## src/rtl/pipe_hazard_ctrl.sv

```systemverilog
// Hazard/sequencing controller for the 4-stage IF/ID/EXE/WB datapath: drives
// register enables, bubbles and EXE_WB->EXE forwarding selects.
module pipe_hazard_ctrl #(
  parameter int MC_LAT = 4
) (
  input  logic        clk,
  input  logic        rst,
  input  logic        id_valid,
  input  logic [4:0]  id_rs1,
  input  logic [4:0]  id_rs2,
  input  logic        id_use_rs2,
  input  logic [4:0]  id_rd,
  input  logic        id_wen,
  input  logic        id_mc,
  input  logic        halt_req,
  output logic        pc_en,
  output logic        if_id_en,
  output logic        id_exe_en,
  output logic        id_exe_bubble,
  output logic        exe_wb_bubble,
  output logic [1:0]  fwd_a,
  output logic [1:0]  fwd_b,
  output logic        halted,
  output logic [15:0] stall_cnt
);

  typedef enum logic [1:0] {RUN, MC_BUSY, DRAIN, HALTED} state_t;

  localparam logic [3:0] MC_INIT = 4'(MC_LAT - 1);

  // Handshake: controls are level signals sampled by the datapath on the
  // rising edge; an instruction moves ID->EXE only when id_exe_en=1 and
  // id_exe_bubble=0 in the same cycle.
  state_t      state;
  logic        live;
  logic [4:0]  exe_rd;
  logic        exe_wen;
  logic [3:0]  mc_cnt;
  logic [1:0]  drain_cnt;
  logic        issue;
  logic        fa_hit;
  logic        fb_hit;

  // exe_wen is never set for rd=0, so register 0 cannot forward.
  assign fa_hit = exe_wen && (id_rs1 == exe_rd);
  assign fb_hit = exe_wen && id_use_rs2 && (id_rs2 == exe_rd);

  // Until the first edge after reset release, controls keep their reset values.
  always_comb begin
    pc_en         = 1'b0;
    if_id_en      = 1'b0;
    id_exe_en     = 1'b1;
    id_exe_bubble = 1'b1;
    exe_wb_bubble = 1'b1;
    issue         = 1'b0;
    if (live) begin
      case (state)
        RUN: begin
          if (halt_req) begin
            exe_wb_bubble = 1'b0;
          end else begin
            pc_en         = 1'b1;
            if_id_en      = 1'b1;
            id_exe_bubble = !id_valid;
            exe_wb_bubble = 1'b0;
            issue         = id_valid;
          end
        end
        MC_BUSY: begin
          id_exe_en     = 1'b0;
          id_exe_bubble = 1'b0;
        end
        DRAIN, HALTED: begin
          exe_wb_bubble = 1'b0;
        end
        default: ;
      endcase
    end
  end

  always_ff @(posedge clk or posedge rst) begin
    if (rst) begin
      state     <= RUN;
      live      <= 1'b0;
      exe_rd    <= 5'd0;
      exe_wen   <= 1'b0;
      mc_cnt    <= 4'd0;
      drain_cnt <= 2'd0;
      fwd_a     <= 2'b00;
      fwd_b     <= 2'b00;
      halted    <= 1'b0;
      stall_cnt <= 16'd0;
    end else if (!live) begin
      live <= 1'b1;
    end else begin
      case (state)
        RUN: begin
          if (halt_req) begin
            state     <= DRAIN;
            drain_cnt <= 2'd0;
            exe_wen   <= 1'b0;
            fwd_a     <= 2'b00;
            fwd_b     <= 2'b00;
          end else if (issue) begin
            exe_rd  <= id_rd;
            exe_wen <= id_wen && (id_rd != 5'd0);
            fwd_a   <= {1'b0, fa_hit};
            fwd_b   <= {1'b0, fb_hit};
            if (id_mc) begin
              state  <= MC_BUSY;
              mc_cnt <= MC_INIT;
            end
          end else begin
            exe_wen <= 1'b0;
            fwd_a   <= 2'b00;
            fwd_b   <= 2'b00;
          end
        end
        MC_BUSY: begin
          mc_cnt <= mc_cnt - 4'd1;
          if (stall_cnt != 16'hFFFF) stall_cnt <= stall_cnt + 16'd1;
          if (mc_cnt == 4'd1) state <= RUN;
        end
        DRAIN: begin
          exe_wen <= 1'b0;
          fwd_a   <= 2'b00;
          fwd_b   <= 2'b00;
          if (drain_cnt == 2'd1) begin
            state  <= HALTED;
            halted <= 1'b1;
          end else begin
            drain_cnt <= drain_cnt + 2'd1;
          end
        end
        HALTED: ;
        default: state <= RUN;
      endcase
    end
  end

endmodule

```

## config.mk

```make
export PLATFORM = asap7
export DESIGN_NAME = pipe_hazard_ctrl
export DESIGN_NICKNAME = d
export VERILOG_FILES = /design/src/rtl/pipe_hazard_ctrl.sv
export SDC_FILE = /design/constraint.sdc
export NUM_CORES = 1
export LEC_CHECK = 0
export ABC_AREA = 0
export BUFFER_PORTS_ARGS = -buffer_cell BUFx2_ASAP7_75t_R
export CAP_MARGIN = 20
export CELL_PAD_IN_SITES_DETAIL_PLACEMENT = 1
export CELL_PAD_IN_SITES_GLOBAL_PLACEMENT = 1
export CORE_UTILIZATION = 43
export CORNER = TC
export CTS_CLUSTER_DIAMETER = 8
export CTS_CLUSTER_SIZE = 20
export DETAILED_ROUTE_END_ITERATION = 7
export MAX_ROUTING_LAYER = M5
export PLACE_DENSITY_LB_ADDON = 0.1
export REMOVE_ABC_BUFFERS = 1
export SKIP_CTS_REPAIR_TIMING = 1
export SYNTH_ARGS = -nofsm -noshare
export SYNTH_HDL_FRONTEND = slang
export SYNTH_SLANG_ARGS = --single-unit
export TNS_END_PERCENT = 20
```

## constraint.sdc

```tcl
# times in ps, capacitances in fF
create_clock -name clk -period 380 [get_ports clk]
set_input_delay 38 -clock clk [delete_from_list [all_inputs] [get_ports clk]]
set_output_delay 38 -clock clk [all_outputs]
set_load 0.5 [all_outputs]
```

Word-level counts from Yosys, hierarchy flattened
Cells that the tools add are included.
{"block": "classes", "n_eq_ne": 17, "reduce_logical": 18, "n_addsub": 3, "bitwise": 1, "muxes": 35}
{"operator": "two-way mux 1 bit", "n": 18}
{"operator": "adder 16 x 1 -> 16 bit, second input constant", "n": 1}
{"operator": "!= test 16 bit, second input constant", "n": 1}
{"operator": "two-way mux 2 bit", "n": 7}
{"operator": "!= test 2 bit, second input constant", "n": 7}
{"operator": "two-way mux 4 bit", "n": 3}
{"operator": "case mux 2 bit (2 select lines)", "n": 3}
{"operator": "equality test 5 bit", "n": 2}
{"operator": "case mux 4 bit (2 select lines)", "n": 1}
{"operator": "AND reduction 4 bit", "n": 2}
{"operator": "!= test 3 bit, second input constant", "n": 2}
{"operator": "case mux 2 bit (3 select lines)", "n": 1}
{"operator": "AND reduction 3 bit", "n": 2}
{"operator": "AND reduction 6 bit", "n": 1}
{"operator": "AND reduction 5 bit", "n": 1}
{"operator": "nonzero test 5 bit", "n": 1}
{"operator": "equality test 2 x 1 -> 1 bit, second input constant", "n": 2}
{"operator": "equality test 2 bit, second input constant", "n": 2}
{"operator": "equality test 4 x 1 -> 1 bit, second input constant", "n": 1}
{"operator": "logical AND 1 bit", "n": 4}
{"operator": "case mux 1 bit (2 select lines)", "n": 2}
{"operator": "nonzero test 2 bit", "n": 2}
{"operator": "subtractor 4 x 1 -> 4 bit, second input constant", "n": 1}
{"operator": "nonzero test 3 bit", "n": 1}
{"operator": "other kinds (6)", "n": 6}
{"block": "word_totals", "register_bits": 36, "inputBits": 22, "word_cells": 84}

Logic depth before layout (Yosys ltp)
{"block": "depth", "word_depth": 6, "ltp_mapped": 7, "mapped_depth_nobuf": 5}

Least setup slack after synthesis
Ideal clock, no wire load.
{"block": "synth_timing", "kind": "reg2reg", "from": "reg stall_cnt[2]", "to": "reg stall_cnt[13]", "t_arrival_ps": 261.7, "n_path_buf": 0, "setup_slack_ps": 94.0, "path_stages_with_launch": 6, "cell_sequence": "DFFASRHQNx1 -> OR4x1 -> OR4x2 -> OR5x1 -> OR2x2 -> XNOR2x1"}
{"block": "synth_between", "elab_chain_cells": 2}
{"item": "from (decl)", "line_no": "24", "source": "output logic [15:0] stall_cnt"}
{"item": "from (signal assigned)", "line_no": "121", "source": "if (stall_cnt != 16'hFFFF) stall_cnt <= stall_cnt + 16'd1;"}
{"item": "parallel branches: the longest is 2 deep, another holds adder 16 x 1 -> 16 bit"}
Several ways; the timed one is not identified.
A chain may end at the register's enable or synchronous reset.

Final worst setup path
{"block": "layout_timing", "from": "reg state[0]", "to": "out id_exe_en"}
{"block": "layout_between", "elab_chain_cells": 3}
{"item": "from (decl)", "line_no": "34", "source": "state_t state;"}
{"item": "from (signal assigned)", "line_no": "83", "source": "state <= RUN;"}
{"item": "from (signal assigned)", "line_no": "99", "source": "state <= DRAIN;"}
{"item": "from (signal assigned)", "line_no": "110", "source": "state <= MC_BUSY;"}
{"item": "equality test 2 x 1 -> 1 bit", "line_no": "57", "source": "case (state)"}
{"item": "two-way mux 1 bit", "line_no": "57"}
{"item": "two-way mux 1 bit", "line_no": "56", "source": "if (live) begin"}
{"item": "to (decl)", "line_no": "18", "source": "output logic id_exe_en,"}
No other way between the ends.

==> results_dict.tcl <==
set metrics [dict create \
    wl_m3_microns 231 \
    place_inst 317 \
    combPwrFrac 0.389 \
    pwr-share-clk 0.186 \
    fp.dieW_microns 9.928 \
    criticalPathCategory "flop to output port" \
    use_m2 0.1397 \
    dp_hpwl_microns 406.5 \
    synth_top_area_frac 0.4768 \
    synth_cells 184 \
    ant_nets 0 \
    rsz0062_at_grt "no" \
    track_usage 0.08386 \
    synthXorXnorAreaFrac 0.1079 \
    yosys-top-cells-count "DFFASRHQNx1 (34), INVx1 (32), NAND2x1 (11)" \
    grt_overflow 0 \
    reg2reg_to "stall_cnt[7]" \
    hold_viol_final 0 \
    fin_crit_ps 306.4 \
    cts_num_sinks 34 \
    fin_nets 288 \
    finalSetupViolCount 0 \
    wirelength_microns 486 \
    synth_fa_ha_area_frac 0 \
    hp-class "primary input to flop" \
    ys.flop_type "DFFASRHQNx1" \
    rrSetupSlack_ps 78 \
    power_switching_mw 0.1304 \
    synth_compound_area_frac 0.1402 \
    yosys_warnings 1 \
    cell_internal_pwr_mw 0.2424 \
    syn_area_per_cell_sq_um 0.1469 \
    synth_top_cell_by_area "DFFASRHQNx1" \
    slew_headroom 0.3924 \
    port_buffers 45 \
    fin_ws_ps 73.61 \
    placed_area_sq_um 33.15 \
    ys_top_cells_by_area "DFFASRHQNx1 (48%), XOR2x2 (5.9%), INVx1 (5.2%)" \
    dr.pass1.iters 2 \
    drive_gt1_frac 0.3521 \
    async_flop_share 1.000 \
    status "completed" \
    clock_skew_ps 4.754 \
    tightest_slew_ps 194.4 \
    vias_per_cell 5.680 \
    r2r-start "state[0]" \
    grt_max_degree 24 \
    p_sw_frac 0.3497 \
    syn2layout_area_growth_pct 25.68 \
    synth_area_sq_um 27.03 \
    via_count 1846 \
    cap_violations 0 \
    clockBufferDepth 2 \
    cts_buffers 5 \
    drv_slew 0 \
    synth_seq_area_share 0.4768 \
    cp_max_fo 7 \
    drcViolationCount 0 \
    post-place-ws_ps 80.73 \
    hold_path_depth 2 \
    holdWs_ps 7.050 \
    cts_root_buf "BUFx2" \
    yosysMostFrequentCell "DFFASRHQNx1" \
    core_sq_um 61.73 \
    top_usage_layer "M2" \
    routabilityCongestion 0.5688 \
    grt_pass1_vias 1877 \
    p_per_area_nw_per_um2 10980 \
    htreeDepth 2 \
    wl_m2_microns 192 \
    use_m3 0.1229 \
    leakage_nw 23.27 \
    wl_m4_microns 35 \
    clk_pin_slew_ps 31 \
    instances_no_fill 325 \
    fmaxAchievable_mhz 3264 \
    synth_comb_area_leader "simple AND/OR/NAND/NOR gates" \
    worstRegToRegCells 5 \
    min_to "exe_rd[1]" \
    irDropWorstVdd_mv 2.036 \
    sequentialPowerShare 0.426 \
    die_y_microns 9.928 \
    insertion_delay_ps 51 \
    drt_iter0_drc 34 \
    setup-tns-final_ps 0 \
    required_ps 342 \
    diodes 0 \
    end_kind "output port" \
    design_area_sq_um 33.97 \
    grt_pass1_wl_microns 816 \
    cp.arrival_ps 268 \
    cp-start-kind "flop" \
    synth.ff_latch_count 34 \
    synth-simple-area-share 0.1996 \
    initial_core_util 0.4379 \
    wire_per_inst_microns 1.495 \
    io_pins 48 \
    gr-usage-m4 0.02647 \
    rows 29 \
    hp-start "id_rd[1]" \
    finalCritPeriodShare 0.8063 \
    die_area_sq_um 98.57 \
    cts_tree "built" \
    synth_cell_types 31 \
]
[area by class of cell]
type                    count  area [sq um]
repair buffers             47         3.455
flip-flops and latches     34         12.89
clock buffers               8        0.8165
inverters                  32         1.400
tie cells                  37         1.618
fillers                   445         27.76
well taps                  58         1.691
multi-input cells         109         12.10
[cell usage in the layout (no fill, tap or decap), types with 2 or more instances in the layout]
master	netlist	routed
BUFx2	4	51
TIEHIx1	1	35
DFFASRHQNx1	34	34
INVx1	32	32
NAND2x1	11	11
XOR2x2	10	10
AOI21x1	10	10
OA21x2	8	8
OR3x1	8	8
AND3x1	7	7
AO21x1	7	7
AND2x2	6	6
XNOR2x2	6	6
OR4x1	5	5
NOR2x1	4	4
OAI21x1	4	4
AND4x1	3	3
AO32x1	3	3
OR2x2	3	3
OR5x1	2	2
XNOR2x1	2	2
AND5x1	2	2
OA211x2	2	2
TIELOx1	1	2
BUFx3	3	2
[sequential cells by signal, indices dropped and copies added, names as in the netlist]
signal     flops
stall_cnt     16
exe_rd         5
mc_cnt         4
drain_cnt      2
state          2
exe_wen        1
fwd_a          1
fwd_b          1
halted         1
live           1
[per-layer routing]
metal / vias to the layer above / share of wire
M1: 726 / -
M5: 0 / 0.053
M4: 34 / 0.072
M6: 0 / 0
M3: 91 / 0.48
M2: 995 / 0.40
M7: - / 0
[kinds of logic (layout without fill, tap and decap cells)]
kind of cell | count (synthesis) | count (layout)
buffers and inverters | 39 | 87
AND/OR/NAND/NOR | 56 | 56
XOR/XNOR | 18 | 18
AO/OA/AOI/OAI | 35 | 35
flip-flops | 34 | 34
other | 2 | 37
[per-stage QoR]
step	power [mW]	util
finish	0.3728	0.5503
global route	0.3882	0.5503
CTS	0.3755	0.5503
detailed placement	0.3074	0.5371
global placement	0.3057	0.5371
floorplan	0.2708	-
[power groups by stage]
| stage | sequential, mW | clock [mW] | combinational (mW) |
|---|---|---|---|
| finish | 0.159 | 0.0692 | 0.145 |
| global route | 0.161 | 0.0733 | 0.154 |
| CTS | 0.159 | 0.0706 | 0.146 |
| detailed placement | 0.162 | 0 | 0.146 |
| global placement | 0.161 | 0 | 0.145 |
| floorplan | 0.160 | 0 | 0.111 |
[critical path, stage by stage (launching register included)]
cell         delay (ps)
DFFASRHQNx1          88
INVx1                43
AND3x4               41
INVx1                20
BUFx2                24
[worst max-delay path by stage]
stage,from,endpoint,slack (ps),cells past startpoint
6_report,state[0],id_exe_en,74,4
5_1_grt,state[0],id_exe_en,61,4
4_1_cts,state[0],id_exe_en,73,4
3_5_place_dp,state[0],stall_cnt[7],81,5
3_3_place_gp,state[0],stall_cnt[7],85,5
2_1_floorplan,state[1],stall_cnt[13],92,5
Power figures use the tool's default switching activity.
